`config.mk`:
```
export PLATFORM = asap7
export DESIGN_NAME = dllp_tx_framer
export DESIGN_NICKNAME = d
export VERILOG_FILES = /design/src/rtl/pcie_phy_pkg.sv /design/src/rtl/dllp_tx_framer.sv
export SDC_FILE = /design/constraint.sdc
export NUM_CORES = 1
export LEC_CHECK = 0
export ABC_AREA = 1
export BUFFER_PORTS_ARGS = -buffer_cell BUFx2_ASAP7_75t_R
export CAP_MARGIN = 20
export CORE_MARGIN = 0.5
export CORE_UTILIZATION = 60
export CORNER = TC
export CTS_CLUSTER_DIAMETER = 25
export DETAILED_ROUTE_END_ITERATION = 10
export PLACE_DENSITY = 0.88
export SYNTH_ARGS = -nofsm -noshare
export SYNTH_HDL_FRONTEND = slang
export SYNTH_SLANG_ARGS = --single-unit
```
`constraint.sdc`:
```
# times in ps, capacitances in fF
create_clock -name clk_i -period 790 [get_ports clk_i]
set_clock_uncertainty 20 [all_clocks]
set_input_delay 79 -clock clk_i [delete_from_list [all_inputs] [get_ports clk_i]]
set_output_delay 79 -clock clk_i [all_outputs]
set_load 1 [all_outputs]
```
`src/rtl/pcie_phy_pkg.sv`:
```
// Shared PCIe PHY framing constants, rate encoding and small helpers used by
// the transmit framer.
package pcie_phy_pkg;

  localparam logic [7:0]  SDP            = 8'h5C;
  localparam logic [7:0]  STP            = 8'hFB;
  localparam logic [7:0]  ENDP           = 8'hFD;
  localparam logic [15:0] GEN3_SDP_TOKEN = 16'hACF0;

  localparam int TUSER_DLLP_BIT = 0;
  localparam int TUSER_TLP_BIT  = 1;

  typedef enum logic [1:0] {
    RATE_GEN1 = 2'd0,
    RATE_GEN2 = 2'd1,
    RATE_GEN3 = 2'd2
  } rate_speed_e;

  typedef enum logic [1:0] {
    ST_IDLE  = 2'd0,
    ST_DATA  = 2'd1,
    ST_FLUSH = 2'd2,
    ST_DROP  = 2'd3
  } framer_state_e;

  // Number of valid bytes in a contiguous-from-lane-0 keep mask.
  function automatic logic [2:0] keep_count(input logic [3:0] keep);
    casez (keep)
      4'b1???: keep_count = 3'd4;
      4'b01??: keep_count = 3'd3;
      4'b001?: keep_count = 3'd2;
      default: keep_count = 3'd1;
    endcase
  endfunction

endpackage

```
`src/rtl/dllp_tx_framer.sv`:
```
// PCIe TX framer: prepends SDP/STP (Gen1/2) or the SDP token (Gen3), appends
// ENDP at Gen1/2, and packs byte-shifted 32-bit words into the PHY TX FIFO.
module dllp_tx_framer
  import pcie_phy_pkg::*;
#(
  parameter int DATA_WIDTH = 32,
  parameter int KEEP_WIDTH = DATA_WIDTH / 8,
  parameter int USER_WIDTH = 4
) (
  input  logic                  clk_i,
  input  logic                  rst_i,
  input  logic                  phy_link_up_i,
  input  rate_speed_e           curr_data_rate_i,
  input  logic [DATA_WIDTH-1:0] s_axis_tdata,
  input  logic [KEEP_WIDTH-1:0] s_axis_tkeep,
  input  logic                  s_axis_tvalid,
  input  logic                  s_axis_tlast,
  input  logic [USER_WIDTH-1:0] s_axis_tuser,
  output logic                  s_axis_tready,
  input  logic                  phy_fifo_full_i,
  output logic                  phy_fifo_wr_en_o,
  output logic [31:0]           data_o,
  output logic                  data_valid_o,
  output logic [3:0]            data_k_o,
  output logic [1:0]            sync_header_o,
  output logic                  frame_err_o
);

  // Handshake: a beat transfers on a rising clk_i edge where s_axis_tvalid and
  // s_axis_tready are both high; a word leaves on an edge where
  // phy_fifo_wr_en_o is high. Neither side may depend on the other's
  // acceptance to raise its valid.

  framer_state_e state, state_nxt;

  logic        gen3_q;
  logic [15:0] carry_q;
  logic [31:0] rem_q;
  logic [3:0]  rem_k_q;

  logic        ld, accept, link_drop, bad_sop, is_tlp_in;
  logic        frame_beat, emit, err_evt, gen3_cur, trailer, overflow;
  logic [3:0]  s_len, n_len, total;
  logic [15:0] lead;
  logic [1:0]  lead_k;
  logic [63:0] buf_d;
  logic [7:0]  buf_k;
  logic [31:0] emit_word;
  logic [3:0]  emit_k;
  logic        unused_tuser;

  assign unused_tuser = ^s_axis_tuser;

  assign ld               = !data_valid_o || !phy_fifo_full_i;
  assign phy_fifo_wr_en_o = data_valid_o && !phy_fifo_full_i;

  always_ff @(posedge clk_i or posedge rst_i) begin
    if (rst_i) state <= ST_IDLE;
    else       state <= state_nxt;
  end

  always_comb begin
    state_nxt = state;
    case (state)
      ST_IDLE: begin
        if (accept) begin
          if (bad_sop)           state_nxt = s_axis_tlast ? ST_IDLE : ST_DROP;
          else if (s_axis_tlast) state_nxt = overflow ? ST_FLUSH : ST_IDLE;
          else                   state_nxt = ST_DATA;
        end
      end
      ST_DATA: begin
        if (link_drop)                    state_nxt = (accept && s_axis_tlast) ? ST_IDLE : ST_DROP;
        else if (accept && s_axis_tlast)  state_nxt = overflow ? ST_FLUSH : ST_IDLE;
      end
      ST_FLUSH: if (ld) state_nxt = ST_IDLE;
      ST_DROP:  if (s_axis_tvalid && s_axis_tlast) state_nxt = ST_IDLE;
      default:  state_nxt = ST_IDLE;
    endcase
  end

  always_comb begin
    is_tlp_in = s_axis_tuser[TUSER_TLP_BIT] && !s_axis_tuser[TUSER_DLLP_BIT];
    bad_sop   = !phy_link_up_i
             || !(s_axis_tuser[TUSER_DLLP_BIT] || s_axis_tuser[TUSER_TLP_BIT])
             || (is_tlp_in && curr_data_rate_i == RATE_GEN3);
    link_drop = (state == ST_DATA) && !phy_link_up_i;

    s_axis_tready = !rst_i && ((state == ST_DROP) || link_drop
                    || (ld && (state == ST_IDLE || state == ST_DATA)));
    accept     = s_axis_tvalid && s_axis_tready;
    frame_beat = accept && (((state == ST_IDLE) && !bad_sop)
                            || ((state == ST_DATA) && phy_link_up_i));
    err_evt    = (accept && (state == ST_IDLE) && bad_sop) || link_drop;

    // Rate is sampled at SOP and held for the rest of the packet.
    gen3_cur = (state == ST_IDLE) ? (curr_data_rate_i == RATE_GEN3) : gen3_q;
    s_len    = gen3_cur ? 4'd2 : 4'd1;
    n_len    = s_axis_tlast ? {1'b0, keep_count(s_axis_tkeep)} : 4'd4;
    trailer  = s_axis_tlast && !gen3_cur;
    total    = s_len + n_len + {3'b000, trailer};
    overflow = s_axis_tlast && (total > 4'd4);

    if (state == ST_IDLE) begin
      lead   = gen3_cur ? GEN3_SDP_TOKEN : {8'h00, is_tlp_in ? STP : SDP};
      lead_k = gen3_cur ? 2'b00 : 2'b01;
    end else begin
      lead   = carry_q;
      lead_k = 2'b00;
    end

    // Eight-lane staging vector: lead bytes, then beat bytes, then ENDP.
    buf_d = '0;
    buf_k = '0;
    for (int i = 0; i < 8; i++) begin
      if (i < int'(s_len)) begin
        buf_d[8*i +: 8] = (i == 0) ? lead[7:0] : lead[15:8];
        buf_k[i]        = (i == 0) ? lead_k[0] : lead_k[1];
      end else if (i < int'(s_len) + int'(n_len)) begin
        buf_d[8*i +: 8] = s_axis_tdata[8*(i - int'(s_len)) +: 8];
      end else if (trailer && (i == int'(s_len) + int'(n_len))) begin
        buf_d[8*i +: 8] = ENDP;
        buf_k[i]        = 1'b1;
      end
    end

    emit      = frame_beat || (state == ST_FLUSH);
    emit_word = (state == ST_FLUSH) ? rem_q   : buf_d[31:0];
    emit_k    = (state == ST_FLUSH) ? rem_k_q : buf_k[3:0];
  end

  always_ff @(posedge clk_i or posedge rst_i) begin
    if (rst_i) begin
      gen3_q        <= 1'b0;
      carry_q       <= '0;
      rem_q         <= '0;
      rem_k_q       <= '0;
      frame_err_o   <= 1'b0;
      data_valid_o  <= 1'b0;
      data_o        <= '0;
      data_k_o      <= '0;
      sync_header_o <= '0;
    end else begin
      frame_err_o <= err_evt;
      if (frame_beat) begin
        if (state == ST_IDLE) gen3_q <= gen3_cur;
        carry_q <= gen3_cur ? buf_d[47:32] : {8'h00, buf_d[39:32]};
        if (overflow) begin
          rem_q   <= buf_d[63:32];
          rem_k_q <= buf_k[7:4];
        end
      end
      if (ld) begin
        data_valid_o <= emit;
        if (emit) begin
          data_o        <= emit_word;
          data_k_o      <= emit_k;
          sync_header_o <= gen3_cur ? 2'b01 : 2'b00;
        end
      end
    end
  end

endmodule

```
`asap7_excerpts/config.mk`:
```
# Excerpt of asap7/config.mk
# The design's config.mk overrides what is set with ?=.
export DONT_USE_CELLS          = *x1p*_ASAP7* *xp*_ASAP7*
export DONT_USE_CELLS          += SDF* ICG*
export MIN_ROUTING_LAYER       ?= M2
export MIN_CLK_ROUTING_LAYER   ?= M4
export MAX_ROUTING_LAYER       ?= M7
```
`asap7_excerpts/tech.lef`:
```
# Excerpt of asap7/lef/asap7_tech_1x_201209.lef
LAYER M1
  TYPE ROUTING ;
  DIRECTION VERTICAL ;
  PITCH 0.036 ;
  WIDTH 0.018 ;
END M1
LAYER M2
  TYPE ROUTING ;
  DIRECTION HORIZONTAL ;
  WIDTH 0.018 ;
  PITCH 0.045 0.036 ;
END M2
LAYER M3
  TYPE ROUTING ;
  DIRECTION VERTICAL ;
  PITCH 0.036 ;
  WIDTH 0.018 ;
END M3
LAYER M4
  TYPE ROUTING ;
  DIRECTION HORIZONTAL ;
  PITCH 0.048 ;
  WIDTH 0.024 ;
END M4
LAYER M5
  TYPE ROUTING ;
  DIRECTION VERTICAL ;
  PITCH 0.048 ;
  WIDTH 0.024 ;
END M5
LAYER M6
  TYPE ROUTING ;
  DIRECTION HORIZONTAL ;
  PITCH 0.064 ;
  WIDTH 0.032 ;
END M6
LAYER M7
  TYPE ROUTING ;
  DIRECTION VERTICAL ;
  PITCH 0.064 ;
  WIDTH 0.032 ;
  TYPE ROUTING ;
  DIRECTION VERTICAL ;
END M7
# Excerpt of asap7/lef/asap7sc7p5t_28_R_1x_220121a.lef
SITE asap7sc7p5t
  CLASS CORE ;
  SIZE 0.054 BY 0.270 ;
END asap7sc7p5t
```
`asap7_excerpts/setRC.tcl`:
```
# Excerpt of asap7/setRC.tcl
# Resistance in kohm and capacitance in fF, per um of wire. Final timing uses extracted values instead.
set_layer_rc -layer M2 -resistance 4.62311E-02 -capacitance 1.84542E-01
set_layer_rc -layer M3 -resistance 3.63251E-02 -capacitance 1.53955E-01
set_layer_rc -layer M4 -resistance 2.03083E-02 -capacitance 1.89434E-01
set_layer_rc -layer M5 -resistance 1.93005E-02 -capacitance 1.71593E-01
set_layer_rc -layer M6 -resistance 1.18619E-02 -capacitance 1.76146E-01
set_layer_rc -layer M7 -resistance 1.25311E-02 -capacitance 1.47030E-01
set_wire_rc -signal -resistance 3.23151E-02 -capacitance 1.73323E-01
set_wire_rc -clock -resistance 5.13971E-02 -capacitance 1.44549E-01
```
`asap7_excerpts/cells.lib`:
```
/* An excerpt, not the whole library; the values are those that the flow read. It holds, for a
   selection of cell families, the type with the most instances after synthesis of run 1. Some cells
   of the worst setup path after layout of run 1 are included. Some of that path's arcs have their
   delay table, in full. All files have the units and conditions of the first. Everything else is
   left out. */
/* asap7/lib/NLDM/asap7sc7p5t_AO_RVT_TT_nldm_211120.lib.gz */
library (asap7sc7p5t_AO_RVT_TT_nldm_211120) {
  delay_model : table_lookup;
  capacitive_load_unit (1,ff);
  leakage_power_unit : "1pW";
  time_unit : "1ps";
  voltage_unit : "1V";
  nom_temperature : 25;
  nom_voltage : 0.7;
  operating_conditions (PVT_0P7V_25C) {
    process : 1;
    temperature : 25;
    voltage : 0.7;
  }
  lu_table_template (delay_template_7x7_x1) {
    variable_1 : input_net_transition;
    variable_2 : total_output_net_capacitance;
  }
  cell (AO21x1_ASAP7_75t_R) {
    area : 0.08748;
    pin (Y) {
      direction : output;
      function : "(A1 * A2) + (B)";
      timing () {
        related_pin : "A1";
        timing_sense : positive_unate;
        timing_type : combinational;
        cell_rise (delay_template_7x7_x1) {
          index_1 ("5, 10, 20, 40, 80, 160, 320");
          index_2 ("0.72, 1.44, 2.88, 5.76, 11.52, 23.04, 46.08");
          values ( \
            "16.8285, 20.1315, 26.1334, 37.6339, 60.389, 105.778, 196.485", \
            "17.9467, 21.2481, 27.2445, 38.7606, 61.5235, 106.916, 197.625", \
            "20.0007, 23.3056, 29.3142, 40.8346, 63.5969, 109.003, 199.711", \
            "23.2077, 26.5691, 32.6803, 44.2963, 67.0603, 112.454, 203.159", \
            "27.6701, 31.1322, 37.3384, 48.9916, 71.9463, 117.421, 208.067", \
            "33.8529, 37.4959, 43.7867, 55.4541, 78.312, 123.786, 214.718", \
            "41.1991, 45.2158, 51.8244, 63.7068, 86.6787, 131.555, 222.424" \
          );
        }
      }
    }
    pin (A1) {
      direction : input;
      capacitance : 0.556025;
      rise_capacitance : 0.556025;
      fall_capacitance : 0.547479;
    }
    pin (A2) {
      direction : input;
      capacitance : 0.57002;
      rise_capacitance : 0.57002;
      fall_capacitance : 0.56961;
    }
    pin (B) {
      direction : input;
      capacitance : 0.570737;
      rise_capacitance : 0.56451;
      fall_capacitance : 0.570737;
    }
  }
}
/* asap7/lib/NLDM/asap7sc7p5t_INVBUF_RVT_TT_nldm_220122.lib.gz */
library (asap7sc7p5t_INVBUF_RVT_TT_nldm_211120) {
  lu_table_template (delay_template_7x7_x1) {
    variable_1 : input_net_transition;
    variable_2 : total_output_net_capacitance;
  }
  cell (INVx1_ASAP7_75t_R) {
    area : 0.04374;
    leakage_power () {
      value : 51.1588;
    }
    pin (Y) {
      direction : output;
      function : "!A";
    }
    pin (A) {
      direction : input;
      capacitance : 0.619928;
      rise_capacitance : 0.619928;
      fall_capacitance : 0.619647;
    }
  }
  cell (INVx2_ASAP7_75t_R) {
    area : 0.05832;
    pin (Y) {
      direction : output;
      function : "!A";
      timing () {
        related_pin : "A";
        timing_sense : negative_unate;
        timing_type : combinational;
        cell_rise (delay_template_7x7_x1) {
          index_1 ("5, 10, 20, 40, 80, 160, 320");
          index_2 ("1.44, 2.88, 5.76, 11.52, 23.04, 46.08, 92.16");
          values ( \
            "6.49347, 9.41474, 15.2047, 26.5584, 49.3146, 94.8683, 185.85", \
            "8.27935, 11.1874, 16.9408, 28.3718, 51.0889, 96.5722, 187.521", \
            "11.0707, 14.8192, 20.7805, 32.1129, 54.7735, 100.292, 191.147", \
            "14.8689, 20.0835, 27.8112, 39.6002, 62.1793, 107.58, 198.812", \
            "20.0249, 27.2426, 38.1003, 53.869, 77.4781, 122.866, 213.88", \
            "27.0267, 36.9854, 52.263, 74.0819, 105.708, 153.744, 243.782", \
            "36.7686, 50.5268, 71.2707, 101.886, 145.512, 209.626, 305.512" \
          );
        }
      }
    }
    pin (A) {
      direction : input;
      capacitance : 1.19281;
      rise_capacitance : 1.19281;
      fall_capacitance : 1.19161;
    }
  }
}
/* asap7/lib/NLDM/asap7sc7p5t_OA_RVT_TT_nldm_211120.lib.gz */
library (asap7sc7p5t_OA_RVT_TT_nldm_211120) {
  cell (OAI21x1_ASAP7_75t_R) {
    area : 0.11664;
    leakage_power () {
      value : 140.085;
    }
    pin (Y) {
      direction : output;
      function : "(!A1 * !A2) + (!B)";
    }
    pin (A1) {
      direction : input;
      capacitance : 1.1124;
      rise_capacitance : 1.1124;
      fall_capacitance : 1.09705;
    }
    pin (A2) {
      direction : input;
      capacitance : 0.952497;
      rise_capacitance : 0.952497;
      fall_capacitance : 0.952422;
    }
    pin (B) {
      direction : input;
      capacitance : 1.25069;
      rise_capacitance : 1.24855;
      fall_capacitance : 1.25069;
    }
  }
}
/* asap7/lib/NLDM/asap7sc7p5t_SEQ_RVT_TT_nldm_220123.lib */
library (asap7sc7p5t_SEQ_RVT_TT_nldm_220123) {
  cell (DFFASRHQNx1_ASAP7_75t_R) {
    area : 0.37908;
    leakage_power () {
      value : 288.555;
    }
    pin (QN) {
      direction : output;
      function : "IQN";
    }
    pin (CLK) {
      direction : input;
      capacitance : 0.462899;
      rise_capacitance : 0.462899;
      fall_capacitance : 0.461096;
    }
    pin (D) {
      direction : input;
      capacitance : 0.561679;
      rise_capacitance : 0.561679;
      fall_capacitance : 0.558755;
    }
    pin (RESETN) {
      direction : input;
      capacitance : 0.73979;
      rise_capacitance : 0.73979;
      fall_capacitance : 0.737324;
    }
    pin (SETN) {
      direction : input;
      capacitance : 1.07945;
      rise_capacitance : 1.07724;
      fall_capacitance : 1.07945;
    }
    ff (IQN,IQNN) {
      clear : "!SETN";
      clocked_on : "CLK";
      next_state : "!D";
      preset : "!RESETN";
    }
  }
}
```
; The excerpt's cells in the synthesized netlist of run 1
[synth_cells_by_type]
columns = cell, count, total_area_um2
row1 = OAI21x1, 114, 13.297
row2 = INVx1, 83, 3.630
row3 = DFFASRHQNx1, 76, 28.810
row4 = AO21x1, 33, 2.887
row5 = INVx2, 2, 0.117
row6 = types not in the excerpt (21), 233, 23.080
row7 = all cells, 541, 71.821

; Worst setup path after layout of run 1, arc by arc
; Loads are pin plus wire capacitance. Wire resistance can move a delay away from a plain table lookup.
[layout_launch]
kind = reg2reg
launch_clk_at_ps = 61.4
[layout_arcs]
columns = cell, arc, edge_in_out, wire_delay_in_ps, input_slew_ps, fanout, output_load_fF, cell_delay_ps, t_out_ps
row1 = DFFASRHQNx1, CLK->QN, rise->fall, 0.0, 22.1, 10, 9.13, 98.4, 159.9
row2 = INVx2, A->Y, fall->rise, 0.6, 82.2, 10, 8.52, 45.7, 206.2
row3 = NOR2x1, B->Y, rise->fall, 0.8, 58.2, 22, 19.04, 83.7, 290.7
row4 = INVx1, A->Y, fall->rise, 3.0, 153.6, 15, 12.03, 105.3, 399.0
row5 = OAI21x1, B->Y, rise->fall, 0.6, 135.2, 1, 2.09, 34.8, 434.4
row6 = NAND2x2, B->Y, fall->rise, 0.2, 40.9, 37, 46.04, 103.9, 538.4
row7 = AO21x1, A1->Y, rise->rise, 0.9, 228.7, 1, 0.82, 37.5, 576.8
[layout_capture]
arrival_ps = 576.9
required_ps = 814.7
path_slack_ps = 237.8

==> results.sh, run 1 <==
export IMPL_outcome="completed"
export IMPL_clockBufferDepth=2
export IMPL_seq_area_um2=28.81
export IMPL_yosys_area_share_adder=0
export IMPL_grt_use_total=0.1244
export IMPL_m2Wirelength_um=477
export IMPL_crit_start="state[0]$_DFFE_PP0P_"
export IMPL_netlist_area_leader_share=0.4011
export IMPL_rr_endpoint="data_k_o[1]$_DFFE_PP0P_"
export IMPL_ir_drop_mv=4.238
export IMPL_multiInputGateArea_um2=35.68
export IMPL_tightestPinTransition_ps=232.3
export IMPL_ant_nets=0
export IMPL_top_layer="M5"
export IMPL_setup_tns_ps=0
export IMPL_m3_length_um=680
export IMPL_max_cap_violations=0
export IMPL_endpoint_kind="flip-flop"
export IMPL_reg2reg_setup_slack_ps=238
export IMPL_fmax_ghz=1.811
export IMPL_critPathArrivalTime_ps=577
export IMPL_syn_avg_cell_area_um2=0.1328
export IMPL_drv_slew=0
export IMPL_first_pass_iters=2
export IMPL_wl_per_cell_um=1.795
export IMPL_yosysSeqAreaShare=0.4011
export IMPL_drc=0
export IMPL_postCtsSetupRepairBufs=0
export IMPL_cts_root_buffer="BUFx4"
export IMPL_dp_cells=753
export IMPL_fin_cells=770
export IMPL_floorplan_die_area_um2=142.6
export IMPL_p_leak_nw=51.61
export IMPL_area_delta_synth_final_pct=15.35
export IMPL_antenna_cells=0
export IMPL_rows=40
export IMPL_synthSimpleGateAreaFrac=0.1661
export IMPL_core_um2=117.2
export IMPL_overflow=0
export IMPL_rsz0062_at_grt="false"
export IMPL_critPathLaunchType="flip-flop"
export IMPL_path_class="flip-flop to flip-flop"
export IMPL_timing_hold_ws_ps=32.68
export IMPL_ctsHoldBuffers=0
export IMPL_ys_ff_latch=76
export IMPL_p_total_w=0.0006757
export IMPL_synth_xor_xnor_area_share=0
export IMPL_rr_worst_depth=6
export IMPL_worstPathMaxFanout=37
export IMPL_start_util=0.6127
export IMPL_mostFrequentLayoutCells="OAI21x1, BUFx2, INVx1"
export IMPL_cts_resized=0
export IMPL_required_ps=815
export IMPL_fin_util=0.7067
export IMPL_gp_congestion=0.5875
export IMPL_fin_crit_sh=0.6990
export IMPL_grt_max_degree=77
export IMPL_hp_start="s_axis_tdata[24]"
export IMPL_grt_pass1_wl_um=2229
export IMPL_drtIter0Drc=118
export IMPL_yosysTopAreaCell="DFFASRHQNx1"
export IMPL_drive_gt1_frac=0.2188
export IMPL_nFillCells=644
export IMPL_io_buffers=85
export IMPL_dr_wl_m4_um=182
export IMPL_synth_compound_area_frac=0.3307
export IMPL_cts_sinks=76
export IMPL_synth_comb_area_leader="compound AO/OA/AOI/OAI gates"
export IMPL_die_w_um=11.94
export IMPL_hp_class="input port to flip-flop"
export IMPL_io_pins=90
export IMPL_cts_tree="built"
export IMPL_post_synth_num_cell_types=26
export IMPL_netlist_area_um2=71.82
export IMPL_clk_pin_slew_ps=22
export IMPL_wl_um=1382
export IMPL_powerDensity_nw_per_um2=8156
export IMPL_synthTopCellsByArea="DFFASRHQNx1, OAI21x1, AOI21x1, NAND2x1, NOR2x1"
export IMPL_r2r_start="state[0]$_DFFE_PP0P_"
export IMPL_detailed_place_hpwl_um=1051
export IMPL_num_vias=5275
export IMPL_die_y_um=11.94
export IMPL_cts_made_buffers=9
export IMPL_worst_setup_path_endpoint="data_k_o[1]$_DFFE_PP0P_"
export IMPL_hold_viol_final=0
export IMPL_final_common_cell="OAI21x1"
export IMPL_cts_max_level=3
export IMPL_relSlewSlack=0.2742
export IMPL_finish_net_count=733
export IMPL_setup_viol=0
export IMPL_clk_latency_ps=62
export IMPL_yosys_warnings=1
export IMPL_netlist_instances=541
export IMPL_min_period_ps=552.2
export IMPL_grt_pass1_vias=4619
export IMPL_vias_per_cell=6.851
cell usage after synthesis (all sizes together):
library cell and count:
TIEHI 1, OA211 2, BUF 33, OR3 11, AND4 1, TIELO 1
AOI21 34, AO21 33, AO22 6, NAND3 1, AND3 15, NOR2 45
AOI22 3, OAI21 114, INV 85, AND2 13, OA21 21, NAND2 46
DFFASRHQN 76
layer usage:
metal,global-route usage,up-vias
M1,-,1970
M2,0.3165,2825
M3,0.2438,414
M4,0.02449,66
M5,0.02971,0
M6,0,0
M7,0,-
cells by family after synthesis:
kind of cell,after synthesis
compound gates,213
simple gates,132
buf+inv,118
flops,76
other cells,2
through the flow:
stage	cell area [um^2]	setup slack (ps)
after floorplan	75.10	268.1
after global placement	80.58	250.2
after detailed placement	80.58	242.4
after CTS	82.41	241.9
after global routing	82.84	222.7
final	82.84	237.8
critical path, cell delays in order (launching register included):
cell,delay (ps)
DFFASRHQNx1,98
INVx2,46
NOR2x1,84
INVx1,105
OAI21x1,35
NAND2x2,104
AO21x1,38
registers in the layout, indices dropped and copies added, names as in the netlist:
| register | count |
|---|---|
| data_o | 32 |
| carry_q | 16 |
| rem_q | 16 |
| data_k_o | 4 |
| rem_k_q | 2 |
| state | 2 |
| data_valid_o | 1 |
| frame_err_o | 1 |
| gen3_q | 1 |
| sync_header_o | 1 |
final cells by class:
class / count / area share
tie: 77 / 0.04065
inverter: 85 / 0.04541
clock buffer: 14 / 0.01989
sequential: 76 / 0.3478
clock inverter: 2 / 0.002112
timing repair buffer: 91 / 0.08536
tap: 80 / 0.02816
multi-input combinational: 345 / 0.4307
report_power, final:
part / total [W] / switching [W] / leakage (nW) / internal [W]
sequential: 0.000212 / 0.0000271 / 12.9 / 0.000185
clock: 0.0000774 / 0.0000384 / 2.27 / 0.0000390
combinational: 0.000386 / 0.000235 / 36.4 / 0.000152
worst min-delay path by stage:
stage | slack (ps) | depth (start not counted) | to
after detailed placement | 46 | 3 | data_o[18]$_DFFE_PP0P_
after CTS | 31 | 4 | rem_q[9]$_DFFE_PP0P_
after global placement | 45 | 3 | data_o[4]$_DFFE_PP0P_
after global routing | 31 | 3 | carry_q[8]$_DFFE_PP0P_
final | 33 | 4 | rem_q[8]$_DFFE_PP0P_
after floorplan | 45 | 2 | rem_q[4]$_DFFE_PP0P_
Power figures use the tool's default switching activity.
==> run 2, diff against run 1 <==
--- a/config.mk
+++ b/config.mk
@@ -9,11 +9,11 @@
 export BUFFER_PORTS_ARGS = -buffer_cell BUFx2_ASAP7_75t_R
 export CAP_MARGIN = 20
 export CORE_MARGIN = 0.5
-export CORE_UTILIZATION = 60
+export CORE_UTILIZATION = 52
 export CORNER = TC
 export CTS_CLUSTER_DIAMETER = 25
 export DETAILED_ROUTE_END_ITERATION = 10
-export PLACE_DENSITY = 0.88
+export PLACE_DENSITY = 0.81
 export SYNTH_ARGS = -nofsm -noshare
 export SYNTH_HDL_FRONTEND = slang
 export SYNTH_SLANG_ARGS = --single-unit
==> constraint.sdc (replaced) <==
# times in ps, capacitances in fF
create_clock -name clk_i -period 460 [get_ports clk_i]
set_clock_uncertainty 20 [all_clocks]
set_input_delay 46 -clock clk_i [delete_from_list [all_inputs] [get_ports clk_i]]
set_output_delay 46 -clock clk_i [all_outputs]
set_load 1 [all_outputs]
==> run 2 against run 1 <==
- global-route usage down 1.2 points
- utilization fell by 8.5 points
- routed wire length is 4.6% higher
- critical path depth unchanged
- sequential power rose by 70%
- critical endpoint is now data_o[24]$_DFFE_PP0P_
==> results.sh, run 2 (same netlist as run 1, synthesis figures left out) <==
export IMPL_multiInputGateArea_um2=35.68
export IMPL_relSlewSlack=0.1933
export IMPL_worstPathMaxFanout=11
export IMPL_postCtsSetupRepairBufs=0
export IMPL_drc=0
export IMPL_num_vias=5315
export IMPL_vias_per_cell=6.694
export IMPL_wl_um=1445
export IMPL_powerDensity_nw_per_um2=13920
export IMPL_regMostFlops="data_o"
export IMPL_die_w_um=12.75
export IMPL_start_util=0.5304
export IMPL_outcome="completed"
export IMPL_m2Wirelength_um=503
export IMPL_setup_tns_ps=0
export IMPL_gp_congestion=0.5923
export IMPL_rows=43
export IMPL_finish_net_count=751
export IMPL_place_area_um2=81.69
export IMPL_hold_viol_final=0
export IMPL_p_leak_nw=53.06
export IMPL_wl_per_cell_um=1.820
export IMPL_seq_area_um2=28.81
export IMPL_mostFrequentLayoutCells="OAI21x1, BUFx2, INVx1"
export IMPL_cts_max_level=3
export IMPL_ir_drop_mv=3.985
export IMPL_cts_sinks=76
export IMPL_crit_path_max_incr_delay_ps=100
export IMPL_area_delta_synth_final_pct=17.21
export IMPL_grt_pass1_vias=4944
export IMPL_fmax_ghz=2.499
export IMPL_critPathLaunchType="flip-flop"
export IMPL_rsz0062_at_grt="false"
export IMPL_fin_area_um2=84.18
export IMPL_io_pins=90
export IMPL_cts_made_buffers=9
export IMPL_cts_root_buffer="BUFx4"
export IMPL_fin_util=0.6217
export IMPL_layout_setup_ws_ps=59.90
export IMPL_die_y_um=12.75
export IMPL_grt_use_total=0.1121
export IMPL_hp_class="input port to flip-flop"
export IMPL_clk_latency_ps=63
export IMPL_tightestPinTransition_ps=258.2
export IMPL_max_cap_violations=0
export IMPL_detailed_place_hpwl_um=1100
export IMPL_clk_pin_slew_ps=25
export IMPL_grt_max_degree=77
export IMPL_grt_pass1_wl_um=2363
export IMPL_cts_tree="built"
export IMPL_reg_largest_list="data_o (32), carry_q (16), rem_q (16)"
export IMPL_nFillCells=705
export IMPL_dp_worst_setup_slack_ps=62.45
export IMPL_endpoint_kind="flip-flop"
export IMPL_dr_wl_m4_um=186
export IMPL_io_buffers=85
export IMPL_setup_viol=0
export IMPL_clockBufferDepth=2
export IMPL_slowest_stage="DFFASRHQNx1"
export IMPL_critPathArrivalTime_ps=425
export IMPL_drive_gt1_frac=0.2387
export IMPL_overflow=0
export IMPL_core_um2=135.4
export IMPL_floorplan_die_area_um2=162.6
export IMPL_crit_top_cell="AOI21x1"
export IMPL_fin_crit_sh=0.8698
export IMPL_final_common_cell="OAI21x1"
export IMPL_drtIter0Drc=218
export IMPL_ant_nets=0
export IMPL_largest_reg_flops=32
export IMPL_first_pass_iters=4
export IMPL_required_ps=485
export IMPL_path_class="flip-flop to flip-flop"
export IMPL_worstPathCellList="AND2x2 > AOI21x1 > BUFx3 > AND4x1 > AOI21x1 > OAI21x1"
export IMPL_drv_slew=0
export IMPL_m3_length_um=711
export IMPL_min_period_ps=400.1
export IMPL_antenna_cells=0
-- run 2: cell types whose count changed in the layout (fill, tap and decap cells not counted), sizes merged --
cell,change
BUF,+14
INV,+4
-- run 2: per-stage QoR --
stage / hold WS, ps / std cells / total power [W]
4_1_cts: 0.8761 / 794 / 0.001174
2_1_floorplan: 44.78 / 616 / 0.0009475
3_5_place_dp: 45.51 / 767 / 0.001049
3_3_place_gp: 45.01 / 767 / 0.001038
5_1_grt: 0.8939 / 794 / 0.001220
6_report: 2.709 / 794 / 0.001172
-- run 2: worst paths after layout --
check / from / to / slack, ps / cells after the start
setup / recovery: state[0]$_DFFE_PP0P_ / data_o[24]$_DFFE_PP0P_ / 60 / 6
hold / removal: s_axis_tdata[7] / data_o[15]$_DFFE_PP0P_ / 3 / 4
setup reg to reg: state[0]$_DFFE_PP0P_ / data_o[24]$_DFFE_PP0P_ / 60 / 6
hold reg to reg: data_o[17]$_DFFE_PP0P_ / data_o[17]$_DFFE_PP0P_ / 44 / 3
max in group asynchronous: rst_i / rem_q[10]$_DFFE_PP0P_ / 325 / 3
min in group asynchronous: rst_i / frame_err_o$_DFF_PP0_ / 21 / 3
-- run 2: where the power goes --
part	internal (W)	switching [W]
combinational	0.000272	0.000412
sequential	0.000318	0.0000434
clock	0.0000516	0.0000756
-- run 2: layout make-up --
cell class | count | area share
multi-input cells | 345 | 0.4238
flip-flops and latches | 76 | 0.3422
repair buffers | 109 | 0.09941
inverters | 85 | 0.04468
tie cells | 77 | 0.04001
well taps | 86 | 0.02979
clock buffers | 10 | 0.01334
clock inverters | 6 | 0.006754
-- run 2: repair_timing --
action	CTS	global route
resized for setup	0	0
hold buffers	11	0
hold endpoints to repair	19	0
-- run 2: metal layers --
metal	global-route usage	share of wire
M3	0.2207	0.49
M2	0.2801	0.35
M5	0.03043	0.029
M6	0	0
M4	0.02056	0.13
M7	0	0
-- run 2: critical path, delay by kind of cell (launching register included) --
family | cells | cell delay [ps]
buf+inv | 1 | 45
compound gates | 3 | 86
simple gates | 2 | 125
flops | 1 | 100
==> run 3, diff against run 2 <==
--- a/config.mk
+++ b/config.mk
@@ -9,11 +9,12 @@
 export BUFFER_PORTS_ARGS = -buffer_cell BUFx2_ASAP7_75t_R
 export CAP_MARGIN = 20
 export CORE_MARGIN = 0.5
-export CORE_UTILIZATION = 52
+export CORE_UTILIZATION = 58
 export CORNER = TC
 export CTS_CLUSTER_DIAMETER = 25
 export DETAILED_ROUTE_END_ITERATION = 10
-export PLACE_DENSITY = 0.81
+export GPL_ROUTABILITY_DRIVEN = 0
+export PLACE_DENSITY = 0.86
 export SYNTH_ARGS = -nofsm -noshare
 export SYNTH_HDL_FRONTEND = slang
 export SYNTH_SLANG_ARGS = --single-unit
==> constraint.sdc (replaced) <==
# times in ps, capacitances in fF
create_clock -name clk_i -period 410 [get_ports clk_i]
set_clock_uncertainty 20 [all_clocks]
set_input_delay 41 -clock clk_i [delete_from_list [all_inputs] [get_ports clk_i]]
set_output_delay 41 -clock clk_i [all_outputs]
set_load 1 [all_outputs]
==> run 3 against run 2 <==
- sequential share of layout area shrank 0.33 points
- die area shrank 9.6%
- worst hold slack is essentially flat
- utilization grew 7.2 points
- routed wire length shrank 2.0%
- combinational power grew 13%
- non-clock buffer count grew 10
- setup slack lost 32 ps
- critical path type unchanged
==> results.sh, run 3 (same netlist as run 1, synthesis figures left out) <==
export IMPL_nFillCells=617
export IMPL_ant_nets=0
export IMPL_p_total_w=0.001331
export IMPL_critPathBufInv=3
export IMPL_cts_made_buffers=9
export IMPL_setup_tns_ps=0
export IMPL_cts_root_buffer="BUFx4"
export IMPL_first_pass_iters=3
export IMPL_max_cap_violations=0
export IMPL_grt_pass1_vias=4893
export IMPL_antenna_cells=0
export IMPL_regMostFlops="data_o"
export IMPL_worstPathCellList="INVx2 > NOR2x1 > INVx1 > BUFx3 > AND4x1 > AOI21x1 > OAI21x1"
export IMPL_rsz0062_at_grt="false"
export IMPL_grt_max_degree=77
export IMPL_start_util=0.5861
export IMPL_reg_largest_list="data_o (32), carry_q (16), rem_q (16)"
export IMPL_overflow=0
export IMPL_path_class="flip-flop to flip-flop"
export IMPL_vias_per_cell=6.685
export IMPL_outcome="completed"
export IMPL_area_delta_synth_final_pct=18.37
export IMPL_cp_top_family="buffers and inverters"
export IMPL_io_pins=90
export IMPL_critPathLaunchType="flip-flop"
export IMPL_fin_crit_sh=0.9315
export IMPL_drtIter0Drc=114
export IMPL_io_buffers=85
export IMPL_die_y_um=12.13
export IMPL_min_period_ps=381.9
export IMPL_drv_slew=0
export IMPL_cts_sinks=76
export IMPL_required_ps=434
export IMPL_endpoint_kind="flip-flop"
export IMPL_wl_um=1416
export IMPL_slowest_stage="DFFASRHQNx1"
export IMPL_floorplan_die_area_um2=147.1
export IMPL_largest_reg_flops=32
export IMPL_worstPathMaxFanout=12
export IMPL_hp_class="input port to flip-flop"
export IMPL_grt_pass1_wl_um=2329
export IMPL_die_w_um=12.13
export IMPL_clk_pin_slew_ps=24
export IMPL_crit_path_max_incr_delay_ps=99
export IMPL_clk_latency_ps=63
export IMPL_mostFrequentLayoutCells="OAI21x1, BUFx2, INVx1"
export IMPL_rows=41
export IMPL_cts_max_level=3
export IMPL_p_leak_nw=54.34
export IMPL_tightestPinTransition_ps=245.5
export IMPL_hold_viol_final=0
export IMPL_drive_gt1_frac=0.2493
export IMPL_drc=0
export IMPL_core_um2=122.5
export IMPL_wl_per_cell_um=1.770
export IMPL_setup_viol=0
export IMPL_relSlewSlack=0.2328
export IMPL_clockBufferDepth=2
export IMPL_ir_drop_mv=9.186
export IMPL_num_vias=5348
export IMPL_final_common_cell="OAI21x1"
export IMPL_timing_hold_ws_ps=2.681
export IMPL_fmax_ghz=2.618
export IMPL_fin_util=0.6938
export IMPL_place_area_um2=81.87
export IMPL_critPathArrivalTime_ps=405
export IMPL_fin_area_um2=85.02
export IMPL_cts_tree="built"
export IMPL_finish_net_count=761
export IMPL_detailed_place_hpwl_um=1100
export IMPL_grt_use_total=0.1211
export IMPL_powerDensity_nw_per_um2=15660
## run 3: cell count changes in the layout (fill, tap and decap cells not counted)
cell | before | now
BUFx3 | 9 | 14
INVx5 | 2 | 0
BUFx6f | 4 | 3
BUFx10 | 1 | 2
INVx4 | 2 | 1
INVx6 | 1 | 0
BUFx2 | 96 | 103
BUFx8 | 0 | 2
## run 3: worst reg2reg max path: stages, from the launching register on
cell and delay [ps]:
DFFASRHQNx1 99, INVx2 47, NOR2x1 22, INVx1 25
BUFx3 35, AND4x1 76, AOI21x1 25, OAI21x1 15
## run 3: area by class of cell
class	count	area [um^2]	area share
multi-input cells	345	35.68	0.4197
clock inverters	2	0.1604	0.001886
well taps	82	2.391	0.02813
repair buffers	119	9.098	0.1070
inverters	85	3.762	0.04425
flip-flops and latches	76	28.81	0.3389
tie cells	77	3.368	0.03962
clock buffers	14	1.750	0.02058
## run 3: where the power goes
| group | internal (W) | total [W] | switching [W] |
|---|---|---|---|
| clock | 0.0000804 | 0.000155 | 0.0000745 |
| combinational | 0.000306 | 0.000770 | 0.000464 |
| sequential | 0.000357 | 0.000406 | 0.0000495 |
## run 3: per-stage QoR
stage,setup slack [ps],std cells
floorplan,59.62,616
global route,17.17,800
CTS,32.66,800
detailed placement,31.04,767
finish,28.07,800
global placement,34.02,767
## run 3: routing by layer
| layer | routed length (um) | vias to the layer above | track usage |
|---|---|---|---|
| M5 | 37 | 0 | 0.02775 |
| M7 | 0 | - | 0 |
| M2 | 492 | 2858 | 0.2971 |
| M3 | 723 | 403 | 0.2424 |
| M1 | - | 2026 | - |
| M4 | 163 | 61 | 0.02934 |
| M6 | 0 | 0 | 0 |
## run 3: timing repair
| action | 4_1_cts | 5_1_grt |
|---|---|---|
| endpoints found under the hold margin | 28 | 0 |
| gates resized for setup | 0 | 0 |
| setup buffers | 0 | 0 |
| hold buffers | 17 | 0 |
| setup endpoints to repair | 0 | 0 |
## run 3: path summary, 6_finish.rpt
kind                                   startpoint                endpoint  slack, ps  cells past startpoint
max                          state[0]$_DFFE_PP0P_  data_o[27]$_DFFE_PP0P_         28                      7
min                                         rst_i    state[1]$_DFFE_PP0P_          3                      5
max reg2reg                  state[0]$_DFFE_PP0P_  data_o[27]$_DFFE_PP0P_         28                      7
min reg2reg                data_o[22]$_DFFE_PP0P_  data_o[22]$_DFFE_PP0P_         44                      3
max in group asynchronous                   rst_i   rem_q[14]$_DFFE_PP0P_        283                      3
min in group asynchronous                   rst_i   frame_err_o$_DFF_PP0_         19                      3
